`src/rtl/vc_pin_bus.sv`:
```
// Multiplexed external-memory bus master: one address and one data word per request,
// moved over the 8-bit uio pads as byte phases, MSB first.
module vc_pin_bus #(
   parameter int PA      = 24,
   parameter int RV      = 16,
   parameter int TURN    = 1,
   parameter int WAIT    = 0,
   parameter int TIMEOUT = 64
) (
   input  logic          clk_i,
   input  logic          reset_i,
   input  logic          req_valid_i,
   output logic          req_ready_o,
   input  logic          req_write_i,
   input  logic [PA-1:0] req_addr_i,
   input  logic [RV-1:0] req_wdata_i,
   output logic          resp_valid_o,
   output logic          resp_err_o,
   output logic [RV-1:0] resp_rdata_o,
   output logic          pin_ale_o,
   output logic          pin_we_o,
   output logic          pin_re_o,
   input  logic          pin_wait_n_i,
   input  logic [7:0]    uio_in_i,
   output logic [7:0]    uio_out_o,
   output logic [7:0]    uio_oe_o
);

   typedef enum logic [2:0] {
      S_IDLE, S_ADDR, S_WDATA, S_TURN, S_WAIT, S_RDATA, S_DONE
   } state_t;

   typedef struct packed {
      logic          write;
      logic [PA-1:0] addr;
      logic [RV-1:0] wdata;
   } req_t;

   localparam int         SW        = (TIMEOUT > 1) ? $clog2(TIMEOUT + 1) : 1;
   localparam logic [SW-1:0] TO_L   = SW'(TIMEOUT);
   localparam logic [2:0] NA_LAST   = 3'(PA / 8 - 1);
   localparam logic [2:0] ND_LAST   = 3'(RV / 8 - 1);
   localparam logic [2:0] TURN_LAST = 3'(TURN - 1);
   localparam logic [2:0] WAIT_LAST = 3'(WAIT - 1);

   state_t        state_q, state_d;
   logic [2:0]    cnt_q, cnt_d;
   logic [SW-1:0] stall_q, stall_d;
   req_t          req_q, req_d;
   logic [RV-1:0] rsh_q, rsh_d;
   logic [RV-1:0] rdata_q, rdata_d;
   logic          err_q, err_d;

   logic          hold;
   logic          timeout;
   logic [RV-1:0] rsh_next;

   always_ff @(posedge clk_i) begin
      if (reset_i) begin
         state_q <= S_IDLE;
         cnt_q   <= '0;
         stall_q <= '0;
         req_q   <= '0;
         rsh_q   <= '0;
         rdata_q <= '0;
         err_q   <= 1'b0;
      end else begin
         state_q <= state_d;
         cnt_q   <= cnt_d;
         stall_q <= stall_d;
         req_q   <= req_d;
         rsh_q   <= rsh_d;
         rdata_q <= rdata_d;
         err_q   <= err_d;
      end
   end

   // Address and write data are shifted left so the outgoing byte is always the top one.
   assign hold     = !pin_wait_n_i && (state_q inside {S_WDATA, S_WAIT, S_RDATA});
   assign timeout  = (TIMEOUT != 0) && ((stall_q + SW'(1)) == TO_L);
   assign rsh_next = (rsh_q << 8) | RV'(uio_in_i);

   always_comb begin
      state_d = state_q;
      cnt_d   = cnt_q;
      stall_d = '0;
      req_d   = req_q;
      rsh_d   = rsh_q;
      rdata_d = rdata_q;
      err_d   = err_q;
      if (hold) begin
         if (timeout) begin
            state_d = S_DONE;
            err_d   = 1'b1;
            cnt_d   = '0;
         end else begin
            stall_d = stall_q + SW'(1);
         end
      end else begin
         case (state_q)
            S_IDLE, S_DONE: begin
               state_d = S_IDLE;
               if (req_valid_i) begin
                  req_d   = {req_write_i, req_addr_i, req_wdata_i};
                  cnt_d   = '0;
                  err_d   = 1'b0;
                  state_d = S_ADDR;
               end
            end
            S_ADDR: begin
               req_d.addr = req_q.addr << 8;
               if (cnt_q == NA_LAST) begin
                  cnt_d   = '0;
                  state_d = req_q.write ? S_WDATA : S_TURN;
               end else begin
                  cnt_d = cnt_q + 3'd1;
               end
            end
            S_WDATA: begin
               req_d.wdata = req_q.wdata << 8;
               if (cnt_q == ND_LAST) begin
                  cnt_d   = '0;
                  state_d = S_DONE;
               end else begin
                  cnt_d = cnt_q + 3'd1;
               end
            end
            S_TURN: begin
               if (cnt_q == TURN_LAST) begin
                  cnt_d   = '0;
                  state_d = (WAIT == 0) ? S_RDATA : S_WAIT;
               end else begin
                  cnt_d = cnt_q + 3'd1;
               end
            end
            S_WAIT: begin
               if (cnt_q == WAIT_LAST) begin
                  cnt_d   = '0;
                  state_d = S_RDATA;
               end else begin
                  cnt_d = cnt_q + 3'd1;
               end
            end
            S_RDATA: begin
               rsh_d = rsh_next;
               if (cnt_q == ND_LAST) begin
                  cnt_d   = '0;
                  rdata_d = rsh_next;
                  state_d = S_DONE;
               end else begin
                  cnt_d = cnt_q + 3'd1;
               end
            end
            default: state_d = S_IDLE;
         endcase
      end
   end

   // Pad outputs follow the current phase only; a stall simply repeats the phase.
   always_comb begin
      pin_ale_o = 1'b0;
      pin_we_o  = 1'b0;
      pin_re_o  = 1'b0;
      uio_out_o = 8'h00;
      uio_oe_o  = 8'h00;
      case (state_q)
         S_ADDR: begin
            pin_ale_o = 1'b1;
            uio_oe_o  = 8'hFF;
            uio_out_o = req_q.addr[PA-1 -: 8];
         end
         S_WDATA: begin
            pin_we_o  = 1'b1;
            uio_oe_o  = 8'hFF;
            uio_out_o = req_q.wdata[RV-1 -: 8];
         end
         S_TURN, S_WAIT, S_RDATA: pin_re_o = 1'b1;
         default: ;
      endcase
   end

   assign req_ready_o  = (state_q == S_IDLE || state_q == S_DONE) && !reset_i;
   assign resp_valid_o = (state_q == S_DONE) && !reset_i;
   assign resp_err_o   = resp_valid_o && err_q;
   assign resp_rdata_o = rdata_q;

endmodule
```
`config.mk`:
```
export PLATFORM = asap7
export DESIGN_NAME = vc_pin_bus
export DESIGN_NICKNAME = d
export VERILOG_FILES = /design/src/rtl/vc_pin_bus.sv
export SDC_FILE = /design/constraint.sdc
export NUM_CORES = 1
export LEC_CHECK = 0
export BUFFER_PORTS_ARGS = -buffer_cell BUFx2_ASAP7_75t_R
export CAP_MARGIN = 20
export CORE_MARGIN = 1
export CORE_UTILIZATION = 40
export CORNER = WC
export CTS_BUF_LIST = BUFx2_ASAP7_75t_R BUFx4_ASAP7_75t_R BUFx8_ASAP7_75t_R
export CTS_CLUSTER_SIZE = 25
export DETAILED_ROUTE_END_ITERATION = 8
export MAX_ROUTING_LAYER = M5
export PLACE_DENSITY = 0.67
export SLEW_MARGIN = 5
export SYNTH_ARGS = -nofsm -noshare
export SYNTH_HDL_FRONTEND = slang
export SYNTH_SLANG_ARGS = --single-unit
```
`constraint.sdc`:
```
# times in ps, capacitances in fF
create_clock -name clk_i -period 570 [get_ports clk_i]
set_clock_uncertainty 20 [all_clocks]
set_input_delay 28.5 -clock clk_i [delete_from_list [all_inputs] [get_ports clk_i]]
set_output_delay 28.5 -clock clk_i [all_outputs]
set_load 2 [all_outputs]
```
* Yosys cells after proc, flatten, opt, wreduce, memory -nomap -nowiden
Cells that the tools add are included.
** Word-level totals
- Bits in registers :: 79
- Output and inout port bits :: 38
- Logic and storage cells :: 87
** Cells by class
- $add $sub $neg :: 2
- Equality and inequality tests :: 17
- Muxes and demuxes :: 29
- Bitwise logic cells :: 2
- Reductions and logical operators :: 28
** Operator list (count)
- one-hot mux 24 bit (2 select lines) :: 1
- two-way mux 40 bit :: 1
- two-way mux 3 bit :: 13
- one-hot mux 16 bit (2 select lines) :: 1
- one-hot mux 3 bit (5 select lines) :: 2
- AND reduction 3 bit :: 6
- OR 16 x 8 -> 16 bit :: 1
- one-hot mux 8 bit (2 select lines) :: 1
- == test 3 bit (second input constant) :: 4
- == test 3 x 2 -> 1 bit (second input constant) :: 3
- two-way mux 1 bit :: 9
- inequality test 3 bit (second input constant) :: 3
- two-way mux 8 bit :: 1
- nonzero test 2 bit :: 4
- adder 7 x 1 -> 7 bit (second input constant) :: 1
- == test 7 bit (second input constant) :: 1
- == test 3 x 1 -> 1 bit (second input constant) :: 2
- zero test 3 bit :: 2
- nonzero test 6 bit :: 1
- OR reduction 2 bit :: 3
- OR reduction 3 bit :: 2
- AND reduction 5 bit :: 1
- logical AND 1 bit :: 4
- adder 3 x 1 -> 3 bit (second input constant) :: 1
- 9 further kinds :: 10

* Logic depth before layout (Yosys ltp)
Gate-level depths: netlist of the first run.
- Word-level depth :: 5
- Mapped depth :: 11
- Mapped depth without buffers :: 7

* Worst setup path after synthesis of the first run
Ideal clock, no wire load.
- Path kind :: flip-flop to flip-flop
- Start point :: register stall_q[0]
- End point :: register cnt_q[2]
- Library setup time :: 29.9 ps
- Arrival time :: 493.5 ps
- Setup slack :: 26.6 ps
- Stages on the path, launching flop included :: 8
- Buffers on the path :: 1
- Path through :: DFFHQNx1 OR5x1 OR3x2 OA211x2 AO221x1 BUFx6f OR5x1 AOI21x1
** On the way
- Word-level cells in the longest chain between the ends :: 4
** RTL lines
- from (decl) :: line 48 : logic [SW-1:0] stall_q, stall_d;
- from (signal assigned) :: line 70 : stall_q <= stall_d;
- adder 7 x 1 -> 7 bit :: line 80 : assign timeout = (TIMEOUT != 0) && ((stall_q + SW'(1)) == TO_L);
- == test 7 bit :: line 80
- inequality test 2 x 1 -> 1 bit (no line)
- AND reduction 3 bit (no line)
- to (signal assigned) :: line 69 : cnt_q <= cnt_d;
- to (decl) :: line 47 : logic [2:0] cnt_q, cnt_d;
Every way passes these cells.
A chain may end at the register's enable or synchronous reset.

* Worst setup path in the final report of the first run
- Start point :: register stall_q[3]
- End point :: register cnt_q[0]
The elaborated chain is that of the path after synthesis.

==> summary.md, run 1 <==
| Metric | Value |
|---|---|
| Status | `completed` |
| Max-Cap Viols | `0` |
| Number of global-route vias before repair | `4,279` |
| Post-synthesis register bit count | `79` |
| NetSw | `187.8 µW` |
| Slowest stage delay, CP | `95 ps` |
| Antenna violation net count after detailed routing | `0` |
| CP Capture Type | `flop` |
| Clock Latency Late Sink | `~94 ps` |
| Full die area | `198.8 µm²` |
| DRT Wirelength | `1210 µm` |
| Via/cell ratio | `around 6.5` |
| Type of the tightest min-delay check | `in2reg` |
| Worst setup SP type | `flop` |
| Die X-Extent | `14.10 µm` |
| Relative slew slack | `39.57%` |
| Min-delay src | `req_addr_i[11]` |
| Post-route DRC | `0` |
| Area leader, netlist | `DFFHQNx1` |
| Synthesis-to-finish area growth | `22.72%` |
| Global-route wire length before repair | `1939 µm` |
| Global Route Usage Sum | `9.832%` |
| Sequential cell area | `23.04 µm²` |
| RSZ-0062 raised after global routing | `no` |
| HPWL after detailed placement | `between 800 and 900 µm` |
| Post-route minimum period | `about 550 ps` |
| Worst hold margin | `6.488 ps` |
| Setup CP Type | `reg2reg` |
| Hold Crit Depth | `5` |
| Combinational Power Share | `44.4%` |
| Max-slew violations | `0` |
| Hold Fails Final Rpt | `0` |
| Synthesized area | `~59 µm²` |
| Fillers | `just over 700` |
| Reg-to-Reg End | `cnt_q[0]` |
| Router iterations before antenna repair | `4` |
| Pre-CTS WS | `34.05 ps` |
| Clock buffer depth | `2` |
| Post-synth top area share | `39.32%` |
| P per Cell Area | `about 7100 nW/µm²` |
| Crit-path max FO | `6` |
| Internal power | `323.9 µW` |
| Post-CTS Setup Inserts | `0` |
| Crit path DAT | `611 ps` |
| Post-Syn Instances | `448` |
| Effective utilization at floorplan | `40.95%` |
| Worst path top cell family by delay | `simple AND/OR/NAND/NOR gates` |
| Clock Tree Root | `BUFx4` |
| Final setup fails | `0` |
| RePlAce Congestion | `~0.62` |
| Sw Ratio | `a little over a third` |
| # H-tree levels | `3` |
| Ant. Diodes | `0` |
| Setup TNS | `0 ps` |
| CP required | `627 ps` |
| Syn Area/Cell | `0.1308 µm²` |
| Max rail drop VDD | `1.953 mV` |
| RR Startpoint | `stall_q[3]` |
| Register area share after synthesis | `between 30% and 40%` |
| Number of buffers and inverters on the critical path | `1` |
| DR iter-0 viols | `94` |
| Leak | `871.0 nW` |
| Seq pwr share | `approximately 40%` |
| Clock slew at reported path FFs | `roughly 39 ps` |
| Synth area leaders | `DFFHQNx1 39%, OA211x2 13%, NAND2x1 9.7%, BUFx2 8.3%, AOI211x1 7.5%` |
| IO Port Bufs | `90` |
| Final period util | `97.31%` |
| DR vias | `4,413` |
| Clock sink count | `approximately 80` |
| Core Box Area | `143.1 µm²` |
| Yosys warning total | `1` |
| R2R depth | `7` |
| Syn nets | `501` |
| Final net count | `641` |
| Critical-path top delay cell | `DFFHQNx1` |
| Io pins | `91` |
| WL/cell | `1.777 µm` |
| R2r setup slk | `15 ps` |
| Max Fclk | `between 1500 and 2000 MHz` |
| Total CTS buffers | `9` |
| CP cell instances | `OR5x1, OR3x2, OA211x2, AO221x1, OR4x2, AOI21x1, BUFx2` |
| Clock share of power | `~15%` |
| Hold endpoint | `req_q[27]` |
| CTS tree | `built` |
| Final Power | `512.5 µW` |
| Standard-cell rows | `44` |
| Layout cell share with drive strength beyond 1 | `55.31%` |
| Footprint of the multi-input gates | `about 28 µm²` |
| Pin count of the biggest net entering global routing | `between 40 and 50` |
| Cell variety after synth | `31` |
| Overflow after GRT | `0` |
| Die Y | `14.10 µm` |
| Worst slew pin tran | `just under 200 ps` |
| Worst setup margin | `15.35 ps` |
cell type report:
type | count | share of cell area [%]
Sequential cell | 79 | 32.04
Timing Repair Buffer | 202 | 20.64
Inverter | 38 | 2.352
Clock buffer | 9 | 1.278
Clock inverter | 7 | 0.8112
Tap cell | 88 | 3.569
Multi-Input combinational cell | 258 | 39.30
state kept, by name, summed over array words and instances, names as in the netlist:
| signal | cells |
|---|---|
| state_q | 3 |
| req_q | 41 |
| cnt_q | 3 |
| stall_q | 7 |
| rsh_q | 8 |
| err_q | 1 |
| resp_rdata_o | 16 |
per-layer routing:
layer,track usage (%),routed length [µm],vias to the layer above
M1,-,-,1799
M6,-,0,0
M3,14.87,578,230
M2,16.76,468,2333
M5,2.260,44,0
M4,2.894,118,51
M7,-,0,-
worst min-delay path: cells and delay by family:
| kind | cells | cell delay, ps |
|---|---|---|
| AO/OA/AOI/OAI | 2 | 49 |
| AND/OR/NAND/NOR | 1 | 15 |
| buffers and inverters | 2 | 50 |
power by group through the flow:
stage | Combinational [mW] | Sequential [mW] | Clock, mW
CTS | 0.227 | 0.210 | 0.0762
global route | 0.239 | 0.213 | 0.0804
detailed placement | 0.212 | 0.216 | 0
finish | 0.227 | 0.210 | 0.0750
floorplan | 0.196 | 0.209 | 0
global placement | 0.211 | 0.216 | 0
cells in the final DEF (no fill, tap or decap), drive strengths merged, types with 8 or more instances in the layout:
cell type	count
AND2	16
OA21	12
OAI22	9
OR2	12
NOR2	8
AO32	10
AND3	12
AOI211	25
BUF	211
NAND2	65
INV	45
OA211	63
DFFHQN	79
synth_stat cells, drive strengths merged:
master / instances
OA21: 12
OR5: 2
BUF: 73
MAJ: 1
OAI22: 9
AND2: 16
AOI21: 3
AOI211: 25
AND4: 1
DFFHQN: 79
AO221: 1
OR2: 12
OA211: 63
XOR2: 1
OAI21: 5
INV: 38
NOR2: 8
NAND2: 65
OR4: 3
AO21: 3
OR3: 6
AO32: 10
AND3: 12
kinds of logic (layout without fill, tap and decap cells):
kind of cell,Yosys count,count (layout),synth area share [%]
buf+inv,111,256,12.54
xor+xnor,1,1,0.2738
compound gates,131,131,28.62
fa+ha+maj,1,1,0.2240
simple gates,125,125,19.01
flops,79,79,39.32
through the flow:
stage	utilization (%)	std cells	cell area [µm²]
after floorplan	-	448	58.58
after global placement	44.47	573	63.61
after detailed placement	44.47	573	63.61
after CTS	49.95	675	71.46
after global routing	50.25	681	71.89
final	50.25	681	71.89
worst max-delay path by stage:
| stage | endpoint | slack [ps] | from | depth (start not counted) |
|---|---|---|---|---|
| floorplan | cnt_q[2] | 27 | stall_q[0] | 7 |
| global placement | cnt_q[2] | 41 | stall_q[2] | 6 |
| detailed placement | cnt_q[2] | 34 | stall_q[2] | 6 |
| CTS | cnt_q[0] | 16 | stall_q[2] | 7 |
| global route | cnt_q[0] | 1 | stall_q[3] | 7 |
| finish | cnt_q[0] | 15 | stall_q[3] | 7 |
timing repair:
item,4_1_cts,5_1_grt
resized for setup,2,0
hold endpoints to repair,62,6
pin swaps,0,1
hold buffers,86,6
setup endpoints to repair,12,1
Note: power is estimated with default switching activity, not from simulation.
==> run 2: changes to the inputs <==
REMOVE_ABC_BUFFERS = 1   (was not set)
==> run 2 against run 1 <==
Net effect:
- critical path depth decreased by 1
- non-clock buffer count decreased by 14
- register-to-register slack improved by 8 ps
- fmax increased by 1.4%
- die area unchanged
- combinational power about the same
- final area decreased by 1.3%
- flip-flop and latch count unchanged
- routed wire length decreased by 3.5%
==> summary.md, run 2 (synthesis results as in run 1) <==
| Metric | Value |
|---|---|
| Fillers | `723 (was 706)` |
| Max rail drop VDD | `1.740 mV (was 1.953 mV)` |
| Max reg flops | `41 (unchanged)` |
| Post-route DRC | `0 (unchanged)` |
| DRT Wirelength | `1168 µm (was 1210 µm)` |
| Most common cell after layout, fill and taps aside | `BUFx2 (unchanged)` |
| Final Power | `511.7 µW (was 512.5 µW)` |
| Antenna violation net count after detailed routing | `0 (unchanged)` |
| Status | `completed (unchanged)` |
| P per Cell Area | `7208 nW/µm² (was 7129 nW/µm²)` |
| CTS tree | `built (unchanged)` |
| Effective utilization at floorplan | `40.95% (unchanged)` |
| Post-CTS Setup Inserts | `0 (unchanged)` |
| CP startpoint | `stall_q[2] (was stall_q[3])` |
| R2r setup slk | `23 ps (was 15 ps)` |
| Via/cell ratio | `6.573 (was 6.480)` |
| Die Y | `14.10 µm (unchanged)` |
| Routed wl M4 | `103 µm (was 118 µm)` |
| Clock buffer depth | `2 (unchanged)` |
| Router iterations before antenna repair | `4 (unchanged)` |
| Hold endpoint | `req_q[34] (was req_q[27])` |
| Post-route minimum period | `546.8 ps (was 554.7 ps)` |
| DR iter-0 viols | `133 (was 94)` |
| Crit-path max FO | `6 (unchanged)` |
| Standard-cell rows | `44 (unchanged)` |
| Die X-Extent | `14.10 µm (unchanged)` |
| Core Box Area | `143.1 µm² (unchanged)` |
| Leak | `859.1 nW (was 871.0 nW)` |
| IO Port Bufs | `90 (unchanged)` |
| Max Fclk | `1829 MHz (was 1803 MHz)` |
| Clock slew at reported path FFs | `42 ps (was 39 ps)` |
| Worst setup SP type | `flop (unchanged)` |
| Final setup fails | `0 (unchanged)` |
| Worst slew pin tran | `241.6 ps (was 193.4 ps)` |
| Ant. Diodes | `0 (unchanged)` |
| Leading cell types in the layout, fill and taps excluded | `183 x BUFx2, 79 x DFFHQNx1, 65 x NAND2x1 (was 198 x BUFx2, 79 x DFFHQNx1, 64 x NAND2x1)` |
| Layout cell share with drive strength beyond 1 | `54.06% (was 55.31%)` |
| Overflow after GRT | `0 (unchanged)` |
| HPWL after detailed placement | `794.2 µm (was 831.1 µm)` |
| # H-tree levels | `3 (unchanged)` |
| Number of global-route vias before repair | `4,333 (was 4,279)` |
| Setup TNS | `0 ps (unchanged)` |
| Max-Cap Viols | `0 (unchanged)` |
| RePlAce Congestion | `0.5793 (was 0.6242)` |
| Wire length on M3 | `543 µm (was 578 µm)` |
| Min-delay src | `req_addr_i[18] (was req_addr_i[11])` |
| M2 Routed Length | `459 µm (was 468 µm)` |
| Setup CP Type | `reg2reg (unchanged)` |
| CP required | `616 ps (was 627 ps)` |
| Global Route Usage Sum | `9.478% (was 9.832%)` |
| Hold Fails Final Rpt | `0 (unchanged)` |
| Total CTS buffers | `9 (unchanged)` |
| Final period util | `95.93% (was 97.31%)` |
| RR Startpoint | `stall_q[2] (was stall_q[3])` |
| DR vias | `4,384 (was 4,413)` |
| Crit path DAT | `593 ps (was 611 ps)` |
| Io pins | `91 (unchanged)` |
| Reg with most FFs | `req_q (unchanged)` |
| Type of the tightest min-delay check | `in2reg (unchanged)` |
| Relative slew slack | `24.51% (was 39.57%)` |
| Clock Latency Late Sink | `93 ps (was 94 ps)` |
| CP Capture Type | `flop (unchanged)` |
| Full die area | `198.8 µm² (unchanged)` |
| RSZ-0062 raised after global routing | `no (unchanged)` |
| Pin count of the biggest net entering global routing | `43 (unchanged)` |
| Clock sink count | `79 (unchanged)` |
| Hold Crit Depth | `5 (unchanged)` |
| R2R depth | `6 (was 7)` |
| Final net count | `627 (was 641)` |
| Max-slew violations | `0 (unchanged)` |
| Synthesis-to-finish area growth | `21.18% (was 22.72%)` |
| Global-route wire length before repair | `1904 µm (was 1939 µm)` |
| WL/cell | `1.751 µm (was 1.777 µm)` |
| Clock Tree Root | `BUFx4 (unchanged)` |
| Reg-to-Reg End | `cnt_q[2] (was cnt_q[0])` |
run 2: worst max-delay path, cell delays in order (launching register included):
cell	delay [ps]
DFFHQNx1	98
OR5x1	93
OR3x2	62
OA211x2	66
AO221x1	77
OR5x1	83
AOI21x1	20
run 2: worst max-delay path by stage:
stage | end | slack [ps] | cells after the start
floorplan | req_q[0] | -72 | 6
global placement | cnt_q[2] | 42 | 6
detailed placement | cnt_q[2] | 32 | 6
CTS | uio_oe_o[0] | 4 | 6
global route | uio_oe_o[0] | 3 | 6
finish | cnt_q[2] | 23 | 6
run 2: power breakdown:
part	leakage (nW)	switching, mW	internal (mW)
clock network	27.0	0.0479	0.0314
logic	623	0.114	0.110
registers	209	0.0237	0.184
total	859	0.185	0.326
run 2: timing repair:
action | 4_1_cts | 5_1_grt
hold buffers | 80 | 2
gates resized for setup | 3 | 2
endpoints found under the hold margin | 57 | 2
setup endpoints to repair | 8 | 8
run 2: layout make-up:
class | count | area [µm²] | share of cell area [%]
Inverter | 38 | 1.691 | 2.382
Multi-Input combinational cell | 258 | 28.20 | 39.72
Clock inverter | 6 | 0.5395 | 0.7599
Timing Repair Buffer | 188 | 13.87 | 19.53
Tap cell | 88 | 2.566 | 3.615
Clock buffer | 10 | 1.094 | 1.540
Sequential cell | 79 | 23.04 | 32.45
run 2: per-stage QoR:
stage          setup slack (ps)  hold slack, ps  cell area (µm²)  util (%)  std cells
4_1_cts                   4.183          0.4506            70.82     49.50        665
3_3_place_gp              41.78           62.83            63.32     44.26        569
6_report                  23.21           1.994            70.99     49.62        667
5_1_grt                   2.557          0.5852            70.99     49.62        667
2_1_floorplan            -71.93         -0.1785            52.91         -        375
3_5_place_dp              32.49           63.59            63.32     44.26        569
run 2: routing by layer:
layer / share of wire [%] / GRT usage, %
M7: 0 / -
M4: 8.8 / 1.841
M6: 0 / -
M5: 5.2 / 3.400
M3: 46 / 13.74
M2: 39 / 16.68
==> run 3: changes to the inputs <==
PLACE_DENSITY = not set   (was 0.67)
==> run 3 against run 2 <==
Net effect:
- global-route usage up 0.17 points
- sequential share of layout area down 0.73 points
- final cell count up 2.5%
- non-clock buffer count up 17
- critical path type unchanged
- critical endpoint is now req_q[2]
- largest power group unchanged
==> summary.md, run 3 (synthesis results as in run 1) <==
| Metric | Value |
|---|---|
| Hold endpoint | `req_q[25] (was req_q[34])` |
| Most common cell after layout, fill and taps aside | `BUFx2 (unchanged)` |
| Slowest stage delay, CP | `122 ps (was 98 ps)` |
| Max rail drop VDD | `1.652 mV (was 1.740 mV)` |
| Type of the tightest min-delay check | `in2reg (unchanged)` |
| # H-tree levels | `3 (unchanged)` |
| RSZ-0062 raised after global routing | `no (unchanged)` |
| DRT Wirelength | `1192 µm (was 1168 µm)` |
| Synthesis-to-finish area growth | `23.97% (was 21.18%)` |
| R2r setup slk | `22 ps (was 23 ps)` |
| Via/cell ratio | `6.491 (was 6.573)` |
| Layout cell share with drive strength beyond 1 | `55.70% (was 54.06%)` |
| Max Fclk | `1826 MHz (was 1829 MHz)` |
| Die X-Extent | `14.10 µm (unchanged)` |
| Full die area | `198.8 µm² (unchanged)` |
| Relative slew slack | `38.21% (was 24.51%)` |
| Clock slew at reported path FFs | `40 ps (was 42 ps)` |
| Reg-to-Reg End | `req_q[2] (was cnt_q[2])` |
| CP cell instances | `BUFx2, INVx1, AND2x2, OA21x2, AO21x1, AO32x1, BUFx2, AND2x2 (was OR5x1, OR3x2, OA211x2, AO221x1, OR5x1, AOI21x1)` |
| Ant. Diodes | `0 (unchanged)` |
| Post-route minimum period | `547.6 ps (was 546.8 ps)` |
| Global-route wire length before repair | `1914 µm (was 1904 µm)` |
| Max-slew violations | `0 (unchanged)` |
| M2 Routed Length | `474 µm (was 459 µm)` |
| Final setup fails | `0 (unchanged)` |
| Leading cell types in the layout, fill and taps excluded | `199 x BUFx2, 79 x DFFHQNx1, 64 x NAND2x1 (was 183 x BUFx2, 79 x DFFHQNx1, 65 x NAND2x1)` |
| Wire length on M3 | `579 µm (was 543 µm)` |
| Clock Latency Late Sink | `94 ps (was 93 ps)` |
| Status | `completed (unchanged)` |
| Overflow after GRT | `0 (unchanged)` |
| Min-delay src | `req_addr_i[9] (was req_addr_i[18])` |
| Core Box Area | `143.1 µm² (unchanged)` |
| CP Capture Type | `flop (unchanged)` |
| Setup CP Type | `reg2reg (unchanged)` |
| DP Area | `63.47 µm² (was 63.32 µm²)` |
| Total CTS buffers | `9 (unchanged)` |
| Clock sink count | `79 (unchanged)` |
| Pin count of the biggest net entering global routing | `43 (unchanged)` |
| Number of global-route vias before repair | `4,297 (was 4,333)` |
| Effective utilization at floorplan | `40.95% (unchanged)` |
| R2R depth | `8 (was 6)` |
| Max reg flops | `41 (unchanged)` |
| Clock Tree Root | `BUFx4 (unchanged)` |
| IO Port Bufs | `90 (unchanged)` |
| DR iter-0 viols | `128 (was 133)` |
| HPWL after detailed placement | `802.7 µm (was 794.2 µm)` |
| CTS tree | `built (unchanged)` |
| Max-Cap Viols | `0 (unchanged)` |
| Pre-CTS WS | `34.45 ps (was 32.49 ps)` |
| Hold Crit Depth | `5 (unchanged)` |
| CP required | `625 ps (was 616 ps)` |
| Top sig layer | `M5 (unchanged)` |
| Io pins | `91 (unchanged)` |
| Hold Fails Final Rpt | `0 (unchanged)` |
| Reg with most FFs | `req_q (unchanged)` |
| Post-route DRC | `0 (unchanged)` |
| Leak | `879.4 nW (was 859.1 nW)` |
| Worst setup SP type | `flop (unchanged)` |
| Fin area | `72.62 µm² (was 70.99 µm²)` |
| WL/cell | `1.743 µm (was 1.751 µm)` |
| Crit-path max FO | `13 (was 6)` |
| Worst slew pin tran | `197.7 ps (was 241.6 ps)` |
| Critical-path top delay cell | `DFFHQNx1 (unchanged)` |
| Global Route Usage Sum | `9.650% (was 9.478%)` |
| Final net count | `644 (was 627)` |
| Antenna violation net count after detailed routing | `0 (unchanged)` |
| Die Y | `14.10 µm (unchanged)` |
| Standard-cell rows | `44 (unchanged)` |
| RePlAce Congestion | `0.6027 (was 0.5793)` |
| Final period util | `96.07% (was 95.93%)` |
| P per Cell Area | `7167 nW/µm² (was 7208 nW/µm²)` |
| Clock buffer depth | `2 (unchanged)` |
| Crit path DAT | `603 ps (was 593 ps)` |
| Router iterations before antenna repair | `4 (unchanged)` |
| DR vias | `4,440 (was 4,384)` |
| RR Startpoint | `state_q[2] (was stall_q[2])` |
| Worst setup margin | `22.40 ps (was 23.21 ps)` |
| Routed wl M4 | `75 µm (was 103 µm)` |
run 3: cell type report:
class / count / area [µm²]
Fill cell: 773 / 70.44
Multi-Input combinational cell: 258 / 28.26
Sequential cell: 79 / 23.04
Timing Repair Buffer: 205 / 15.09
Tap cell: 88 / 2.566
Inverter: 38 / 1.706
Clock buffer: 11 / 1.268
Clock inverter: 5 / 0.6998
run 3: report_power, final:
group / switching, mW / total [mW] / internal [mW] / leakage (nW)
Combinational: 0.115 / 0.228 / 0.112 / 641
Sequential: 0.0245 / 0.209 / 0.184 / 209
Clock: 0.0479 / 0.0837 / 0.0357 / 29.5
run 3: worst max path at each step:
stage,slack [ps],depth (start not counted),endpoint,from
CTS,5,6,uio_oe_o[0],state_q[0]
global route,5,8,req_q[3],state_q[2]
floorplan,-72,6,req_q[0],state_q[2]
detailed placement,34,6,cnt_q[2],stall_q[3]
finish,22,8,req_q[2],state_q[2]
global placement,41,6,cnt_q[2],stall_q[2]
run 3: per-stage QoR:
stage	instances	utilization (%)	power [mW]	hold WS, ps	TNS [ps]
global placement	571	44.36	0.4269	63.60	0
detailed placement	571	44.36	0.4279	63.60	0
finish	684	50.76	0.5205	3.813	0
CTS	679	50.50	0.5218	0.08239	0
floorplan	375	-	0.3779	-0.1785	-1692
global route	684	50.76	0.5414	-0.4768	0
run 3: layer usage:
layer / vias up / global-route usage, %
M5: 0 / 3.506
M6: 0 / -
M1: 1805 / -
M2: 2354 / 16.33
M7: - / -
M4: 74 / 1.841
M3: 207 / 14.54
run 3: repair_timing:
item,in CTS,in global routing
pin swaps,0,1
resized for setup,4,1
setup buffers,0,1
hold endpoints to repair,59,4
endpoints found under the setup margin,17,13
hold buffers,92,4
run 3: critical path, delay by kind of cell, from the launching register on:
kind / cells / cell delay, ps
simple gates: 2 / 72
compound gates: 3 / 199
flops: 1 / 122
buf+inv: 3 / 113
